Note: the PDK is modified. The flow below ran on IHP SG13G2 with a modified .lib file, in which the cells' delays, pin capacitances and power were randomly rescaled. The results are therefore not those of the original IHP SG13G2. The other PDK files (.lef, .gds, wire RC) are unchanged.

File: src/rtl/uart_tx_scheduler.sv
// Round-robin scheduler sharing one serial transmitter between N_REQ byte producers.
// Launches a frame with a one-cycle ready pulse, then blocks for a fixed frame time.
module uart_tx_scheduler #(
    parameter int N_REQ        = 4,
    parameter int FRAME_CYCLES = 160,
    parameter int CNT_W        = $clog2(FRAME_CYCLES)
) (
    input  logic                 clk,
    input  logic                 reset,
    input  logic [N_REQ-1:0]     i_req,
    input  logic [8*N_REQ-1:0]   i_req_data,
    input  logic [N_REQ-1:0]     i_req_last,
    output logic [N_REQ-1:0]     o_req_ack,
    output logic [N_REQ-1:0]     o_grant,
    output logic [7:0]           o_tx_data,
    output logic                 o_tx_ready,
    output logic                 o_busy
);
    localparam int PTR_W = (N_REQ > 1) ? $clog2(N_REQ) : 1;

    typedef enum logic [1:0] {S_IDLE, S_LAUNCH, S_WAIT} state_t;

    state_t             state_q, state_d;
    logic [PTR_W-1:0]   ptr_q, ptr_d;
    logic [PTR_W-1:0]   owner_q, owner_d;
    logic               lock_q, lock_d;
    logic [CNT_W-1:0]   cnt_q, cnt_d;
    logic [7:0]         tx_data_q, tx_data_d;
    logic               tx_ready_q, tx_ready_d;
    logic [N_REQ-1:0]   ack_q, ack_d;
    logic [N_REQ-1:0]   grant_q, grant_d;
    logic               busy_q, busy_d;

    logic [7:0]         req_byte [N_REQ];

    generate
        for (genvar gi = 0; gi < N_REQ; gi++) begin : g_byte
            assign req_byte[gi] = i_req_data[8*gi +: 8];
        end
    endgenerate

    logic               found;
    logic [PTR_W-1:0]   win;
    logic [PTR_W-1:0]   cand;
    logic [PTR_W-1:0]   win_next;
    int                 idx;

    // A locked owner that still requests wins outright; otherwise rotate from ptr.
    always_comb begin
        found = 1'b0;
        win   = owner_q;
        cand  = '0;
        idx   = 0;
        if (lock_q && i_req[owner_q]) begin
            found = 1'b1;
        end else begin
            for (int i = 0; i < N_REQ; i++) begin
                idx = int'(ptr_q) + i;
                if (idx >= N_REQ) begin
                    idx = idx - N_REQ;
                end
                cand = PTR_W'(idx);
                if (!found && i_req[cand]) begin
                    found = 1'b1;
                    win   = cand;
                end
            end
        end
        win_next = (win == PTR_W'(N_REQ - 1)) ? '0 : win + PTR_W'(1);
    end

    always_comb begin
        state_d    = state_q;
        ptr_d      = ptr_q;
        owner_d    = owner_q;
        lock_d     = lock_q;
        cnt_d      = cnt_q;
        tx_data_d  = tx_data_q;
        tx_ready_d = 1'b0;
        ack_d      = '0;
        grant_d    = grant_q;
        case (state_q)
            S_IDLE: begin
                if (found) begin
                    state_d     = S_LAUNCH;
                    tx_data_d   = req_byte[win];
                    tx_ready_d  = 1'b1;
                    ack_d[win]  = 1'b1;
                    grant_d     = '0;
                    grant_d[win] = 1'b1;
                    owner_d     = win;
                    cnt_d       = CNT_W'(FRAME_CYCLES - 1);
                    if (i_req_last[win]) begin
                        lock_d = 1'b0;
                        ptr_d  = win_next;
                    end else begin
                        lock_d = 1'b1;
                    end
                end else if (lock_q) begin
                    // Owner abandoned its burst and nobody else is waiting.
                    lock_d  = 1'b0;
                    grant_d = '0;
                end
            end
            S_LAUNCH: begin
                state_d = S_WAIT;
            end
            S_WAIT: begin
                if (cnt_q == '0) begin
                    state_d = S_IDLE;
                    if (!lock_q) begin
                        grant_d = '0;
                    end
                end else begin
                    cnt_d = cnt_q - CNT_W'(1);
                end
            end
            default: begin
                state_d = S_IDLE;
            end
        endcase
        busy_d = (state_d != S_IDLE);
    end

    always_ff @(posedge clk or negedge reset) begin
        if (!reset) begin
            state_q    <= S_IDLE;
            ptr_q      <= '0;
            owner_q    <= '0;
            lock_q     <= 1'b0;
            cnt_q      <= '0;
            tx_data_q  <= '0;
            tx_ready_q <= 1'b0;
            ack_q      <= '0;
            grant_q    <= '0;
            busy_q     <= 1'b0;
        end else begin
            state_q    <= state_d;
            ptr_q      <= ptr_d;
            owner_q    <= owner_d;
            lock_q     <= lock_d;
            cnt_q      <= cnt_d;
            tx_data_q  <= tx_data_d;
            tx_ready_q <= tx_ready_d;
            ack_q      <= ack_d;
            grant_q    <= grant_d;
            busy_q     <= busy_d;
        end
    end

    assign o_req_ack  = ack_q;
    assign o_grant    = grant_q;
    assign o_tx_data  = tx_data_q;
    assign o_tx_ready = tx_ready_q;
    assign o_busy     = busy_q;
endmodule
File: config.mk
export PLATFORM = ihp-sg13g2
export DESIGN_NAME = uart_tx_scheduler
export DESIGN_NICKNAME = d
export VERILOG_FILES = /design/src/rtl/uart_tx_scheduler.sv
export SDC_FILE = /design/constraint.sdc
export NUM_CORES = 1
export LEC_CHECK = 0
export ABC_CLOCK_PERIOD_IN_PS = 4700
export BUFFER_PORTS_ARGS = -buffer_cell sg13g2_buf_4
export CAP_MARGIN = 20
export CELL_PAD_IN_SITES_DETAIL_PLACEMENT = 0
export CELL_PAD_IN_SITES_GLOBAL_PLACEMENT = 1
export CORE_ASPECT_RATIO = 1.25
export CORE_MARGIN = 20
export CORE_UTILIZATION = 46
export DETAILED_ROUTE_END_ITERATION = 12
export HOLD_SLACK_MARGIN = 0.02
export LIB_FILES = /design/modified/sg13g2_stdcell_typ_1p20V_25C.lib
export PLACE_DENSITY_LB_ADDON = 0.1
export REMOVE_ABC_BUFFERS = 1
export SYNTH_ARGS = -nofsm -noshare
export SYNTH_HDL_FRONTEND = slang
export SYNTH_SLANG_ARGS = --single-unit
File: constraint.sdc
create_clock -name clk -period 4.7 [get_ports clk]
set_input_delay 0.47 -clock clk [delete_from_list [all_inputs] [get_ports clk]]
set_output_delay 0.47 -clock clk [all_outputs]
set_load 0.005 [all_outputs]
File: ihp-sg13g2_excerpts/config.mk
# From ihp-sg13g2/config.mk (excerpt)
# A value set with ?= is a default, which the design's own settings replace.
export DONT_USE_CELLS += \
sg13g2_lgcp_1 \
sg13g2_sighold \
sg13g2_slgcp_1 \
sg13g2_dfrbp_2
export IO_PLACER_V ?= Metal2
export IO_PLACER_H ?= Metal3
export MIN_ROUTING_LAYER    ?= Metal2
export MAX_ROUTING_LAYER    ?= Metal5
File: ihp-sg13g2_excerpts/tech.lef
# From ihp-sg13g2/lef/sg13g2_tech.lef (excerpt)
LAYER Metal2
  TYPE ROUTING ;
  DIRECTION VERTICAL ;
  PITCH 0.48 ;
  WIDTH 0.20 ;
END Metal2
LAYER Metal3
  TYPE ROUTING ;
  DIRECTION HORIZONTAL ;
  PITCH 0.42 ;
  WIDTH 0.20 ;
END Metal3
LAYER Metal4
  TYPE ROUTING ;
  DIRECTION VERTICAL ;
  PITCH 0.48 ;
  WIDTH 0.20 ;
END Metal4
LAYER Metal5
  TYPE ROUTING ;
  DIRECTION HORIZONTAL ;
  PITCH 0.42 ;
  WIDTH 0.20 ;
END Metal5
# From ihp-sg13g2/lef/sg13g2_stdcell.lef (excerpt)
SITE CoreSite
  CLASS CORE ;
  SIZE 0.48 BY 3.78 ;
END CoreSite
File: ihp-sg13g2_excerpts/setRC.tcl
# From ihp-sg13g2/setRC.tcl (excerpt)
# Resistance in kohm and capacitance in pF, per um of wire. Final timing uses extracted values instead.
set_layer_rc -layer Metal2 -resistance 2.53519E-03 -capacitance 1.69121E-04
set_layer_rc -layer Metal3 -resistance 1.54329E-03 -capacitance 1.82832E-04
set_layer_rc -layer Metal4 -resistance 6.31424E-04 -capacitance 1.66454E-04
set_layer_rc -layer Metal5 -resistance 6.84051E-04 -capacitance 8.57431E-05
set_wire_rc -signal -resistance 2.07259E-03 -capacitance 1.73072E-04
set_wire_rc -clock -resistance 2.48603E-03 -capacitance 1.44812E-04
File: ihp-sg13g2_excerpts/modified/cells.lib
/* Modified .lib (not the original IHP SG13G2 values) */
/* Excerpt of the modified library that the flow read. It holds, for a selection of cell families,
   the type with the most instances after synthesis of run 1. Some cells of the worst setup path
   after synthesis of run 1 are included. Delay tables are given for some arcs of that path, cut to
   the rows and columns near its slews and loads. Where several tables fit an arc's edges, the
   slowest sets its delay; tables that set no delay on this path are left out. Further tables are
   examples, with their first few index points only. Everything else is left out. */
/* /design/modified/sg13g2_stdcell_typ_1p20V_25C.lib (modified) */
library (sg13g2_stdcell_typ_1p20V_25C) {
  delay_model : table_lookup;
  capacitive_load_unit (1,pf);
  leakage_power_unit : "1pW";
  time_unit : "1ns";
  voltage_unit : "1V";
  input_threshold_pct_fall : 50;
  input_threshold_pct_rise : 50;
  nom_voltage : 1.2;
  output_threshold_pct_fall : 50;
  output_threshold_pct_rise : 50;
  slew_lower_threshold_pct_fall : 20;
  slew_lower_threshold_pct_rise : 20;
  slew_upper_threshold_pct_fall : 80;
  slew_upper_threshold_pct_rise : 80;
  power_lut_template (POWER_7x7ds1) {
    variable_1 : input_transition_time;
    variable_2 : total_output_net_capacitance;
  }
  lu_table_template (TIMING_DELAY_7x7ds1) {
    variable_1 : input_net_transition;
    variable_2 : total_output_net_capacitance;
  }
  power_lut_template (passive_POWER_7x1ds1) {
    variable_1 : input_transition_time;
  }
  cell (sg13g2_a21o_1) {
    area : 12.7008;
    cell_leakage_power : 169.377;
    pin (X) {
      direction : "output";
      function : "((A1*A2)+B1)";
      timing () {
        related_pin : "A1";
        timing_sense : positive_unate;
        timing_type : combinational;
        cell_rise (TIMING_DELAY_7x7ds1) {
          index_1 ("0.0186, 0.0966, 0.174");
          index_2 ("0.001, 0.0234, 0.039");
          values ( \
            "0.0953071, 0.178723, 0.230658", \
            "0.137639, 0.221202, 0.273112", \
            "0.167639, 0.252527, 0.304478" \
          );
        }
      }
    }
    pin (A1) {
      direction : "input";
      capacitance : 0.00228277;
    }
    pin (A2) {
      direction : "input";
      capacitance : 0.00235817;
    }
    pin (B1) {
      direction : "input";
      capacitance : 0.00221057;
    }
  }
  cell (sg13g2_and2_1) {
    area : 9.072;
    cell_leakage_power : 195.406;
    pin (X) {
      direction : "output";
      function : "(A*B)";
      timing () {
        related_pin : "A";
        timing_sense : positive_unate;
        timing_type : combinational;
        cell_rise (TIMING_DELAY_7x7ds1) {
          index_1 ("0.0186, 0.0966, 0.174");
          index_2 ("0.001, 0.0234, 0.039");
          values ( \
            "0.078894, 0.160748, 0.212754", \
            "0.1172, 0.200212, 0.252128", \
            "0.142337, 0.226332, 0.278517" \
          );
        }
      }
    }
    pin (A) {
      direction : "input";
      capacitance : 0.00205947;
    }
    pin (B) {
      direction : "input";
      capacitance : 0.00205426;
    }
  }
  cell (sg13g2_buf_8) {
    area : 23.5872;
    cell_leakage_power : 907.424;
    pin (X) {
      direction : "output";
      function : "A";
      timing () {
        related_pin : "A";
        timing_sense : positive_unate;
        timing_type : combinational;
        cell_fall (TIMING_DELAY_7x7ds1) {
          index_1 ("0.0186, 0.0966, 0.174");
          index_2 ("0.001, 0.1872");
          values ( \
            "0.0706057, 0.144014", \
            "0.112222, 0.186985", \
            "0.139929, 0.217116" \
          );
        }
      }
    }
    pin (A) {
      direction : "input";
      capacitance : 0.00728091;
    }
  }
  cell (sg13g2_dfrbpq_1) {
    area : 48.9888;
    cell_leakage_power : 913.824;
    pin (Q) {
      direction : "output";
      function : "IQ";
      timing () {
        related_pin : "CLK";
        timing_sense : non_unate;
        timing_type : rising_edge;
        cell_rise (TIMING_DELAY_7x7ds1) {
          index_1 ("0.0186, 0.0966");
          index_2 ("0.001, 0.0234, 0.039");
          values ( \
            "0.257915, 0.365567, 0.437039", \
            "0.319907, 0.428508, 0.500171" \
          );
        }
      }
    }
    pin (CLK) {
      direction : "input";
      capacitance : 0.00232653;
      internal_power () {
        rise_power (passive_POWER_7x1ds1) {
          index_1 ("0.0186, 0.0966, 0.174");
          values ( \
            "0.0101631, 0.00980766, 0.00983195" \
          );
        }
      }
    }
    pin (D) {
      direction : "input";
      capacitance : 0.00119248;
    }
    pin (RESET_B) {
      direction : "input";
      capacitance : 0.00427279;
    }
    ff (IQ,IQN) {
      clear : "RESET_B'";
      clocked_on : "CLK";
      next_state : "D";
    }
  }
  cell (sg13g2_inv_1) {
    area : 5.4432;
    cell_leakage_power : 51.0326;
    pin (Y) {
      direction : "output";
      function : "!(A)";
      timing () {
        related_pin : "A";
        timing_sense : negative_unate;
        timing_type : combinational;
        cell_rise (TIMING_DELAY_7x7ds1) {
          index_1 ("0.0186, 0.0966");
          index_2 ("0.001, 0.0234, 0.039");
          values ( \
            "0.0318753, 0.13159, 0.198612", \
            "0.0617418, 0.197437, 0.26713" \
          );
        }
      }
    }
    pin (A) {
      direction : "input";
      capacitance : 0.00272408;
    }
  }
  cell (sg13g2_mux2_1) {
    area : 18.144;
    cell_leakage_power : 224.168;
    pin (X) {
      direction : "output";
      function : "(!S*A0)+(S*A1)";
      timing () {
        related_pin : "A1";
        timing_sense : positive_unate;
        timing_type : combinational;
        cell_fall (TIMING_DELAY_7x7ds1) {
          index_1 ("0.0186, 0.0966");
          index_2 ("0.001, 0.0234");
          values ( \
            "0.114452, 0.202686", \
            "0.151837, 0.241236" \
          );
        }
      }
      internal_power () {
        related_pin : "S";
        rise_power (POWER_7x7ds1) {
          index_1 ("0.0186, 0.0966");
          index_2 ("0.001, 0.0234, 0.039");
          values ( \
            "0.00517376, 0.0053907, 0.00540638", \
            "0.0051217, 0.00532764, 0.00536092" \
          );
        }
      }
    }
    pin (A0) {
      direction : "input";
      capacitance : 0.00239127;
    }
    pin (A1) {
      direction : "input";
      capacitance : 0.00248076;
    }
    pin (S) {
      direction : "input";
      capacitance : 0.00434327;
    }
  }
  cell (sg13g2_mux4_1) {
    area : 38.1024;
    pin (X) {
      direction : "output";
      function : "(A0*(!S0*!S1))+(A1*(S0*!S1))+(A2*(!S0*S1))+(A3*(S0*S1))";
      timing () {
        related_pin : "A3";
        timing_sense : positive_unate;
        timing_type : combinational;
        cell_fall (TIMING_DELAY_7x7ds1) {
          index_1 ("0.0186, 0.0966");
          index_2 ("0.001, 0.0234, 0.039");
          values ( \
            "0.202542, 0.298057, 0.345306", \
            "0.238629, 0.333978, 0.381531" \
          );
        }
      }
    }
    pin (A0) {
      direction : "input";
      capacitance : 0.00239286;
    }
    pin (A1) {
      direction : "input";
      capacitance : 0.00237338;
    }
    pin (A2) {
      direction : "input";
      capacitance : 0.0023917;
    }
    pin (A3) {
      direction : "input";
      capacitance : 0.00244482;
    }
    pin (S0) {
      direction : "input";
      capacitance : 0.00709395;
    }
    pin (S1) {
      direction : "input";
      capacitance : 0.00431552;
    }
  }
  cell (sg13g2_nand2_1) {
    area : 7.2576;
    cell_leakage_power : 78.8082;
    pin (Y) {
      direction : "output";
      function : "!(A*B)";
    }
    pin (A) {
      direction : "input";
      capacitance : 0.00279935;
    }
    pin (B) {
      direction : "input";
      capacitance : 0.00288878;
    }
  }
  cell (sg13g2_nand2_2) {
    area : 10.8864;
    pin (Y) {
      direction : "output";
      function : "!(A*B)";
      timing () {
        related_pin : "B";
        timing_sense : negative_unate;
        timing_type : combinational;
        cell_rise (TIMING_DELAY_7x7ds1) {
          index_1 ("0.0186, 0.0966, 0.174");
          index_2 ("0.001, 0.0468");
          values ( \
            "0.0386419, 0.14181", \
            "0.0765731, 0.209601", \
            "0.0960831, 0.263832" \
          );
        }
      }
    }
    pin (A) {
      direction : "input";
      capacitance : 0.00542387;
    }
    pin (B) {
      direction : "input";
      capacitance : 0.00554174;
    }
  }
  cell (sg13g2_nor2_1) {
    area : 7.2576;
    cell_leakage_power : 92.8743;
    pin (Y) {
      direction : "output";
      function : "!(A+B)";
    }
    pin (A) {
      direction : "input";
      capacitance : 0.00243254;
    }
    pin (B) {
      direction : "input";
      capacitance : 0.00233525;
    }
  }
  cell (sg13g2_nor3_2) {
    area : 16.3296;
    pin (Y) {
      direction : "output";
      function : "!(A+B+C)";
      timing () {
        related_pin : "B";
        timing_sense : negative_unate;
        timing_type : combinational;
        cell_fall (TIMING_DELAY_7x7ds1) {
          index_1 ("0.0966, 0.174, 0.3294");
          index_2 ("0.001, 0.0468");
          values ( \
            "0.0901212, 0.214045", \
            "0.115764, 0.274883", \
            "0.149929, 0.366807" \
          );
        }
      }
    }
    pin (A) {
      direction : "input";
      capacitance : 0.00460775;
    }
    pin (B) {
      direction : "input";
      capacitance : 0.00460144;
    }
    pin (C) {
      direction : "input";
      capacitance : 0.00445748;
    }
  }
  cell (sg13g2_o21ai_1) {
    area : 9.072;
    cell_leakage_power : 226.686;
    pin (Y) {
      direction : "output";
      function : "!((A1+A2)*B1)";
      timing () {
        related_pin : "B1";
        timing_sense : negative_unate;
        timing_type : combinational;
        when : "(!A1 * A2)";
        cell_fall (TIMING_DELAY_7x7ds1) {
          index_1 ("0.0186, 0.0966, 0.174");
          index_2 ("0.001, 0.0234, 0.039");
          values ( \
            "0.0314485, 0.129184, 0.195376", \
            "0.0528583, 0.169852, 0.23704", \
            "0.0642272, 0.204618, 0.276363" \
          );
        }
      }
      internal_power () {
        related_pin : "B1";
        rise_power (POWER_7x7ds1) {
          index_1 ("0.0186, 0.0966");
          index_2 ("0.001, 0.0234, 0.039");
          values ( \
            "0.0017434, 0.00227209, 0.00226424", \
            "0.00158552, 0.00202911, 0.00206923" \
          );
        }
      }
    }
    pin (A1) {
      direction : "input";
      capacitance : 0.00296696;
    }
    pin (A2) {
      direction : "input";
      capacitance : 0.00293973;
    }
    pin (B1) {
      direction : "input";
      capacitance : 0.00282447;
    }
  }
  cell (sg13g2_or2_1) {
    area : 9.072;
    cell_leakage_power : 99.9586;
    pin (X) {
      direction : "output";
      function : "(A+B)";
      timing () {
        related_pin : "A";
        timing_sense : positive_unate;
        timing_type : combinational;
        cell_rise (TIMING_DELAY_7x7ds1) {
          index_1 ("0.0186, 0.0966, 0.174");
          index_2 ("0.001, 0.0234");
          values ( \
            "0.0884957, 0.192075", \
            "0.146843, 0.251244", \
            "0.18447, 0.290236" \
          );
        }
      }
    }
    pin (A) {
      direction : "input";
      capacitance : 0.00254281;
    }
    pin (B) {
      direction : "input";
      capacitance : 0.00236603;
    }
  }
}
The following results are with the modified .lib, not the original.
The excerpt's cells in the synthesized netlist of run 1
{"cell_type": "dfrbpq_1", "count": 32, "total_area_um2": 1567.6}
{"cell_type": "o21ai_1", "count": 25, "total_area_um2": 226.8}
{"cell_type": "inv_1", "count": 17, "total_area_um2": 92.5}
{"cell_type": "mux2_1", "count": 12, "total_area_um2": 217.7}
{"cell_type": "nand2_1", "count": 11, "total_area_um2": 79.8}
{"cell_type": "mux4_1", "count": 9, "total_area_um2": 342.9}
{"cell_type": "a21o_1", "count": 9, "total_area_um2": 114.3}
{"cell_type": "nor2_1", "count": 8, "total_area_um2": 58.1}
{"cell_type": "and2_1", "count": 6, "total_area_um2": 54.4}
{"cell_type": "buf_8", "count": 4, "total_area_um2": 94.3}
{"cell_type": "or2_1", "count": 4, "total_area_um2": 36.3}
{"cell_type": "nor3_2", "count": 2, "total_area_um2": 32.7}
{"cell_type": "nand2_2", "count": 1, "total_area_um2": 10.9}
{"cell_type": "other types (23)", "count": 63, "total_area_um2": 781.7}
{"cell_type": "all cells", "count": 203, "total_area_um2": 3710.1}

Worst setup path after synthesis of run 1, arc by arc
OpenSTA, ideal clock, no wires.
{"block": "synth_path_start", "path_type": "in2reg", "port_arrival_ns": 0.4700}
{"cell_type": "buf_16", "pins": "A->X", "edge_in_out": "fall->fall", "input_transition_ns": 0.0000, "load_pF": 0.0286, "cell_delay_ns": 0.0663}
{"cell_type": "mux4_1", "pins": "A3->X", "edge_in_out": "fall->fall", "input_transition_ns": 0.0232, "load_pF": 0.0073, "cell_delay_ns": 0.2316}
{"cell_type": "nand2_2", "pins": "B->Y", "edge_in_out": "fall->rise", "input_transition_ns": 0.0617, "load_pF": 0.0053, "cell_delay_ns": 0.0708}
{"cell_type": "o21ai_1", "pins": "B1->Y", "edge_in_out": "rise->fall", "input_transition_ns": 0.0521, "load_pF": 0.0092, "cell_delay_ns": 0.0797}
{"cell_type": "nor4_2", "pins": "A->Y", "edge_in_out": "fall->rise", "input_transition_ns": 0.0787, "load_pF": 0.0046, "cell_delay_ns": 0.2592}
{"cell_type": "nor3_2", "pins": "B->Y", "edge_in_out": "rise->fall", "input_transition_ns": 0.1777, "load_pF": 0.0072, "cell_delay_ns": 0.1382}
{"cell_type": "buf_8", "pins": "A->X", "edge_in_out": "fall->fall", "input_transition_ns": 0.0890, "load_pF": 0.0551, "cell_delay_ns": 0.1299}
{"cell_type": "buf_16", "pins": "A->X", "edge_in_out": "fall->fall", "input_transition_ns": 0.0425, "load_pF": 0.0358, "cell_delay_ns": 0.0904}
{"cell_type": "mux4_1", "pins": "S0->X", "edge_in_out": "fall->fall", "input_transition_ns": 0.0263, "load_pF": 0.0024, "cell_delay_ns": 0.1846}
{"cell_type": "mux2_1", "pins": "A1->X", "edge_in_out": "fall->fall", "input_transition_ns": 0.0435, "load_pF": 0.0012, "cell_delay_ns": 0.1272}
{"block": "synth_path_end", "t_arrival_ns": 1.8478, "required_ns": 4.4960, "setup_slack_ns": 2.6482}

The following results are with the modified .lib, not the original.
==> results of run 1 <==
## final cells by class
cell class                      instances  share of cell area
Clock buffer                            9              0.0285
Multi-Input combinational cell        139               0.389
Inverter                               19              0.0242
Timing Repair Buffer                   77               0.216
Sequential cell                        32               0.342
## synthesized netlist by cell type (2+ instances only)
master,count,share of area
buf_8,4,0.025
and3_1,2,0.0068
buf_16,2,0.024
mux2_1,12,0.059
a21o_1,9,0.031
or3_1,2,0.0068
nand3b_1,2,0.0068
nor2b_1,5,0.012
nor2_1,8,0.016
nor3_2,2,0.0088
a22oi_1,9,0.026
mux4_1,9,0.092
dfrbpq_1,32,0.42
a21oi_1,9,0.022
buf_1,3,0.0059
buf_2,3,0.0073
or2_1,4,0.0098
nand2b_1,3,0.0073
o21ai_1,25,0.061
nand2_1,11,0.022
and2_1,6,0.015
inv_1,17,0.025
nand3_1,4,0.0098
nor4_2,5,0.029
nor3_1,3,0.0073
nor4_1,2,0.0059
## logic make-up (layout without fill, tap and decap cells)
| logic type | after synthesis | after routing |
|---|---|---|
| simple gates | 64 | 64 |
| flops | 32 | 32 |
| buf+inv | 32 | 105 |
| compound gates | 53 | 53 |
| mux | 22 | 22 |
## final timing paths
check                           slack (ns)                  endpoint                  from
min in group asynchronous             0.51    o_req_ack[3]$_DFF_PN0_                 reset
worst min register to register        0.45      cnt_q[4]$_DFFE_PN0P_  cnt_q[4]$_DFFE_PN0P_
worst max register to register        2.09  o_tx_data[2]$_DFFE_PN0P_  ptr_q[1]$_DFFE_PN0P_
max in group asynchronous             3.65      cnt_q[4]$_DFFE_PN0P_                 reset
worst min-delay path                  0.45      cnt_q[4]$_DFFE_PN0P_  cnt_q[4]$_DFFE_PN0P_
worst max-delay path                  2.09  o_tx_data[2]$_DFFE_PN0P_  ptr_q[1]$_DFFE_PN0P_
## power groups by stage
stage	logic, mW	clock network, mW	registers (mW)
global route	0.530	0.118	0.538
floorplan	0.300	0	0.528
CTS	0.483	0.109	0.529
detailed placement	0.479	0	0.533
global placement	0.478	0	0.534
finish	0.478	0.106	0.527
## metrics by stage
step                      instance area, um2  utilization  worst slack, ns  std cells  hold WS (ns)
after CTS                               4580        0.605             2.08        276         0.460
final                                   4580        0.605             2.09        276         0.449
after global placement                  4450        0.587             1.96        267         0.439
after floorplan                         3460            -             1.98        190         0.410
after global routing                    4580        0.605             1.90        276         0.471
after detailed placement                4450        0.587             1.94        267         0.445
## registers in the layout, summed over array words and instances (netlist names)
signal     flops
cnt_q          8
o_tx_data      8
o_busy         1
o_grant        4
o_req_ack      4
owner_q        2
ptr_q          2
state_q        2
lock_q         1
## layer usage
metal   part of all wire  routed length (um)
Metal3              0.44                3240
Metal4             0.018                 131
Metal5                 0                   0
Metal2              0.54                3980
==> metrics.md, run 1 <==
| Metric | Value |
|---|---|
| Sw Ratio | `0.307` |
| Complex-gate fraction of the synthesized area | `0.144` |
| Vias per cell | `6.15` |
| Leak pwr | `~320 nW` |
| Hold WC Path Type | `reg2reg` |
| Critical path class | `reg2reg` |
| Tcrit/Tclk final | `0.554` |
| Commonest cells after routing, fill and taps aside | `buf_4, dfrbpq_1, o21ai_1` |
| CP Cell Sequence | `buf_1 > nor2b_2 > a22oi_1 > o21ai_1 > nor4_2 > nor3_2 > buf_1 > buf_1 > mux4_1 > mux2_1` |
| Final hold viol count | `0` |
| Combinational share of power | `0.430` |
| WL/cell | `between 20 and 30 um` |
| Total Power | `1.11 mW` |
| Synth Cell Area | `between 3000 and 4000 um2` |
| Mux contribution to synthesized area | `0.156` |
| PwrDens | `~240 nW/um2` |
| Minimum clock period | `roughly 2.6 ns` |
| NetSw | `around 340 uW` |
| Worst Path Required | `4.75 ns` |
| Share of cells above drive strength 1 | `0.297` |
| Clock power frac | `0.095` |
| Initial Util | `0.490` |
| # DRC | `0` |
| Relative slew slack | `0.831` |
| Metal4 usage | `0` |
| Pre-antenna DRT Iters | `4` |
| Worst EP arrival | `between 2 and 3 ns` |
| Crit path max fanout | `8` |
| Via count | `around 1,700` |
| Drt total wl | `around 7.4 mm` |
| Worst setup EP type | `flop` |
| Fillers | `397` |
| Fmax | `384 MHz` |
| Tap cells | `0` |
| Antenna violations before repair | `0` |
| Top-level I/O count | `60` |
| # diodes | `0` |
| Status | `finished clean` |
| Levels on crit path | `10` |
| CTS Sinks | `32` |
| Clock root cell | `buf_4` |
| Via count of the first global-routing pass | `between 1,500 and 2,000` |
| First-pass GRT wire length | `11.8 mm` |
| Die Wd | `roughly 120 um` |
| Iteration-0 DRC Markers | `89` |
| # Max-Cap Violations | `0` |
| Core area | `7580 um2` |
| Setup Fix Bufs, Post-CTS | `0` |
| Top FF cell, synth | `dfrbpq_1` |
| Final setup vio count | `0` |
| FF-to-FF path depth | `10` |
| Metal2 GRT Util | `0.163` |
| CTS Buffer Depth | `2` |
| Final GP Congestion | `0.571` |
| CP max stage delay | `0.39 ns` |
| Nets | `320` |
| Gr usage total | `0.0639` |
| Metal3 usage | `0.0997` |
| Least-Margin Pin Slew | `around 0.42 ns` |
| Register area | `roughly 1600 um2` |
| Row count | `25` |
| Post-CTS Hold Fix Bufs | `0` |
| CTS tree | `built` |
| Setup Total Neg Slack | `0 ns` |
| Worst Clk Skew | `0.00567 ns` |
| Die height | `around 140 um` |
| Pin count of the biggest net entering global routing | `9` |
| Area growth syn-to-layout | `23.4%` |
| Die area | `16,900 um2` |
| Simple-Gate Fraction of Synth Area | `0.180` |
| CTS buffer count | `9` |
| P_int | `770 uW` |
| XOR/XNOR Fraction of Synth Area | `0` |
| RSZ-0062 raised after global routing | `no` |
| Busiest grt layer | `Metal2` |
| Pins over their fanout limit | `0` |
| Sequential power share | `0.475` |
| DP Wirelength | `5.97 mm` |
| Area of the multi-input gates | `1780 um2` |
| Commonest non-fill, non-tap cell in the layout | `buf_4` |
| FF+latch count, synth | `32` |
| Crit-path most repeated cell | `buf_1` |
| Grt ovf | `0` |
| Max Slew Vio Count | `0` |
| Sequential element share of the synthesized area | `0.423` |
| Syn Area/Cell | `18.3 um2` |
| I/O Buffers | `59` |
| Worst VDD drop | `930 uV` |
| CP bufs+invs | `3` |
| Kind of cell adding the most delay to the critical path | `buffers and inverters` |
| Critical path's slowest cell | `dfrbpq_1` |
| Synth Instances | `203` |
| Clock-pin slew on the worst setup and hold paths | `about 0.04 ns` |
| Netlist cell types | `36` |
| Number of synthesis warnings | `1` |
| Crit path launch type | `flop` |
| Cts repair resizes | `0` |
| Clock Latency Late Sink | `0.24 ns` |
| H-tree levels | `3` |
| Hold depth | `1` |
| Final ANT Viol Nets | `0` |
| Largest family of logic cells by synthesized area | `simple AND/OR/NAND/NOR gates` |
Note: power is estimated with default switching activity, not from simulation.
==> run 2, diff against run 1 <==
--- a/config.mk
+++ b/config.mk
@@ -5,14 +5,14 @@
 export SDC_FILE = /design/constraint.sdc
 export NUM_CORES = 1
 export LEC_CHECK = 0
-export ABC_CLOCK_PERIOD_IN_PS = 4700
+export ABC_CLOCK_PERIOD_IN_PS = 2300
 export BUFFER_PORTS_ARGS = -buffer_cell sg13g2_buf_4
 export CAP_MARGIN = 20
 export CELL_PAD_IN_SITES_DETAIL_PLACEMENT = 0
 export CELL_PAD_IN_SITES_GLOBAL_PLACEMENT = 1
 export CORE_ASPECT_RATIO = 1.25
 export CORE_MARGIN = 20
-export CORE_UTILIZATION = 46
+export CORE_UTILIZATION = 39
 export DETAILED_ROUTE_END_ITERATION = 12
 export HOLD_SLACK_MARGIN = 0.02
 export LIB_FILES = /design/modified/sg13g2_stdcell_typ_1p20V_25C.lib
==> constraint.sdc (replaced) <==
create_clock -name clk -period 2.3 [get_ports clk]
set_input_delay 0.23 -clock clk [delete_from_list [all_inputs] [get_ports clk]]
set_output_delay 0.23 -clock clk [all_outputs]
set_load 0.005 [all_outputs]
The following results are with the modified .lib, not the original.
==> run 2 against run 1 <==
  * Wire length increased by 0.75%
  * Die area rose by 12%
  * Largest power group unchanged
  * Power is 100% higher
  * Critical endpoint is now o_tx_data[4]$_DFFE_PN0P_
  * Sequential power up 100%
  * Core utilization down 9.9 points
  * Clock power grew 110%
  * Sequential share of layout area shrank 0.48 points
  * Flip-flop and latch count did not move
  * Critical path depth is 1 lower
  * Final cell count is 2.9% higher
  * Register-to-register slack got worse by 2.0 ns
  * Global-route usage down 0.66 points
==> metrics.md, run 2 (same netlist as run 1, synthesis figures left out) <==
| Metric | Value |
|---|---|
| Reg2Reg Capture Point | `o_tx_data[4]$_DFFE_PN0P_ (was o_tx_data[2]$_DFFE_PN0P_)` |
| Detail Route Metal3 WL | `3.38 mm (was 3.24 mm)` |
| Setup crit end | `o_tx_data[4]$_DFFE_PN0P_ (was o_tx_data[2]$_DFFE_PN0P_)` |
| DP Wirelength | `6.20 mm (was 5.97 mm)` |
| Setup Total Neg Slack | `0 ns (unchanged)` |
| Clock power frac | `0.096 (was 0.095)` |
| CTS buffer count | `9 (unchanged)` |
| Final GP Congestion | `0.570 (was 0.571)` |
| Tap cells | `0 (unchanged)` |
| CTS tree | `built (unchanged)` |
| Relative slew slack | `0.867 (was 0.831)` |
| Critical path class | `reg2reg (unchanged)` |
| Via count of the first global-routing pass | `1,786 (was 1,842)` |
| Final hold viol count | `0 (unchanged)` |
| FF-to-FF path depth | `9 (was 10)` |
| Sequential power share | `0.473 (was 0.475)` |
| Critical path's slowest cell | `mux4_1 (was dfrbpq_1)` |
| Reg2reg start | `ptr_q[1]$_DFFE_PN0P_ (unchanged)` |
| Pins over their fanout limit | `0 (unchanged)` |
| Pre-antenna DRT Iters | `4 (unchanged)` |
| Core area | `9200 um2 (was 7580 um2)` |
| Worst VDD drop | `5370 uV (was 930 uV)` |
| Nets | `328 (was 320)` |
| Fillers | `550 (was 397)` |
| Worst setup EP type | `flop (unchanged)` |
| Share of cells above drive strength 1 | `0.306 (was 0.297)` |
| First-pass GRT wire length | `11.7 mm (was 11.8 mm)` |
| Vias per cell | `5.84 (was 6.15)` |
| Busiest grt layer | `Metal2 (unchanged)` |
| Commonest non-fill, non-tap cell in the layout | `buf_4 (unchanged)` |
| Area of the multi-input gates | `1790 um2 (was 1780 um2)` |
| Tcrit/Tclk final | `0.939 (was 0.554)` |
| Die height | `149 um (was 140 um)` |
| Worst Clk Skew | `0.00523 ns (was 0.00567 ns)` |
| Via count | `1,658 (was 1,698)` |
| Top-level I/O count | `60 (unchanged)` |
| Pin count of the biggest net entering global routing | `9 (unchanged)` |
| Least-Margin Pin Slew | `0.333 ns (was 0.423 ns)` |
| Max Slew Vio Count | `0 (unchanged)` |
| Iteration-0 DRC Markers | `41 (was 89)` |
| Grt ovf | `0 (unchanged)` |
| CTS Sinks | `32 (unchanged)` |
| Leak pwr | `453 nW (was 318 nW)` |
| Worst EP arrival | `2.21 ns (was 2.65 ns)` |
| Crit path launch type | `flop (unchanged)` |
| Drt total wl | `7.41 mm (was 7.35 mm)` |
| Post-CTS Hold Fix Bufs | `0 (unchanged)` |
| PwrDens | `489 nW/um2 (was 243 nW/um2)` |
| Cts repair resizes | `0 (unchanged)` |
| Combinational share of power | `0.431 (was 0.430)` |
| # DRC | `0 (unchanged)` |
| Die Wd | `127 um (was 120 um)` |
| Final ANT Viol Nets | `0 (unchanged)` |
| Crit-path most repeated cell | `mux2_1 (was buf_1)` |
| I/O Buffers | `59 (unchanged)` |
| PnR worst setup slack | `0.141 ns (was 2.09 ns)` |
| Clock-pin slew on the worst setup and hold paths | `0.04 ns (about the same)` |
| Die area | `19,000 um2 (was 16,900 um2)` |
| Initial Util | `0.404 (was 0.490)` |
| Minimum clock period | `2.16 ns (was 2.61 ns)` |
| Worst Path Required | `2.35 ns (was 4.75 ns)` |
| # diodes | `0 (unchanged)` |
| WL/cell | `26.1 um (was 26.6 um)` |
| Place WS | `0.108 ns (was 1.94 ns)` |
| Metal3 usage | `0.0927 (was 0.0997)` |
| FF-to-FF setup slack | `0.14 ns (was 2.09 ns)` |
| # Max-Cap Violations | `0 (unchanged)` |
| Final setup vio count | `0 (unchanged)` |
| Crit path max fanout | `8 (unchanged)` |
| Metal2 GRT Util | `0.143 (was 0.163)` |
| Crit. Startpoint | `ptr_q[1]$_DFFE_PN0P_ (unchanged)` |
| Clock root cell | `buf_4 (unchanged)` |
| Gr usage total | `0.0573 (was 0.0639)` |
| Antenna violations before repair | `0 (unchanged)` |
| CP Cell Sequence | `buf_1 > nor2_1 > mux2_1 > a221oi_1 > nor4_2 > nor3_2 > buf_2 > mux4_1 > mux2_1 (was buf_1 > nor2b_2 > a22oi_1 > o21ai_1 > nor4_2 > nor3_2 > buf_1 > buf_1 > mux4_1 > mux2_1)` |
| Sw Ratio | `0.302 (was 0.307)` |
| Setup Fix Bufs, Post-CTS | `0 (unchanged)` |
| P_int | `1.59 mW (was 770 uW)` |
| Wl on Metal2 | `3.96 mm (was 3.98 mm)` |
| Clock Latency Late Sink | `0.24 ns (about the same)` |
| Row count | `28 (was 25)` |
| Status | `finished clean (unchanged)` |
| RSZ-0062 raised after global routing | `no (unchanged)` |
| H-tree levels | `3 (unchanged)` |
| CTS Buffer Depth | `2 (unchanged)` |
| CP max stage delay | `0.33 ns (was 0.39 ns)` |
| Register area | `1570 um2 (about the same)` |
| Commonest cells after routing, fill and taps aside | `buf_4, dfrbpq_1, o21ai_1 (unchanged)` |
| Metal4 usage | `0 (unchanged)` |
| Metal4 routed WL | `67 um (was 131 um)` |
| Fmax | `463 MHz (was 384 MHz)` |
| Area growth syn-to-layout | `25.3% (was 23.4%)` |
| NetSw | `686 uW (was 341 uW)` |
| Hold WC Path Type | `in2async (was reg2reg)` |
## run 2: layout make-up
type,instances,area share
multi-input cells,139,0.385
flip-flops and latches,32,0.337
repair buffers,85,0.226
clock buffers,9,0.0281
inverters,19,0.0238
## run 2: layer usage
layer / up-vias / part of all wire
Metal5: - / 0
Metal3: 15 / 0.46
Metal4: 0 / 0.0090
Metal1: 926 / -
Metal2: 717 / 0.54
## run 2: worst max-delay path: cells and delay by family, from the launching register on
kind,cells,cell delay (ns)
buffers and inverters,2,0.45
AOI/OAI and AO/OA,1,0.20
DFF,1,0.31
muxes,3,0.61
and+or+nand+nor,3,0.39
## run 2: stage by stage
step | hold WS (ns) | power [mW] | instance area, um2 | instances | utilization
2_1_floorplan | 0.390 | 1.69 | 3460 | 190 | -
3_3_place_gp | 0.435 | 2.07 | 4510 | 275 | 0.491
3_5_place_dp | 0.433 | 2.08 | 4510 | 275 | 0.491
4_1_cts | 0.229 | 2.30 | 4640 | 284 | 0.505
5_1_grt | 0.215 | 2.44 | 4650 | 284 | 0.506
6_report | 0.240 | 2.27 | 4650 | 284 | 0.506
## run 2: worst min-delay path by stage
stage	endpoint	slack [ns]	depth (start not counted)
floorplan	cnt_q[0]$_DFFE_PN0P_	0.39	0
global placement	cnt_q[4]$_DFFE_PN0P_	0.43	1
detailed placement	cnt_q[4]$_DFFE_PN0P_	0.43	1
CTS	o_tx_data[2]$_DFFE_PN0P_	0.23	1
global route	o_tx_data[2]$_DFFE_PN0P_	0.21	1
finish	o_tx_data[2]$_DFFE_PN0P_	0.24	1
## run 2: power by group through the flow
stage	clock (mW)	sequential [mW]	combinational [mW]
finish	0.218	1.07	0.981
global route	0.251	1.09	1.09
CTS	0.227	1.08	0.997
detailed placement	0	1.08	0.994
global placement	0	1.08	0.991
floorplan	0	1.08	0.614
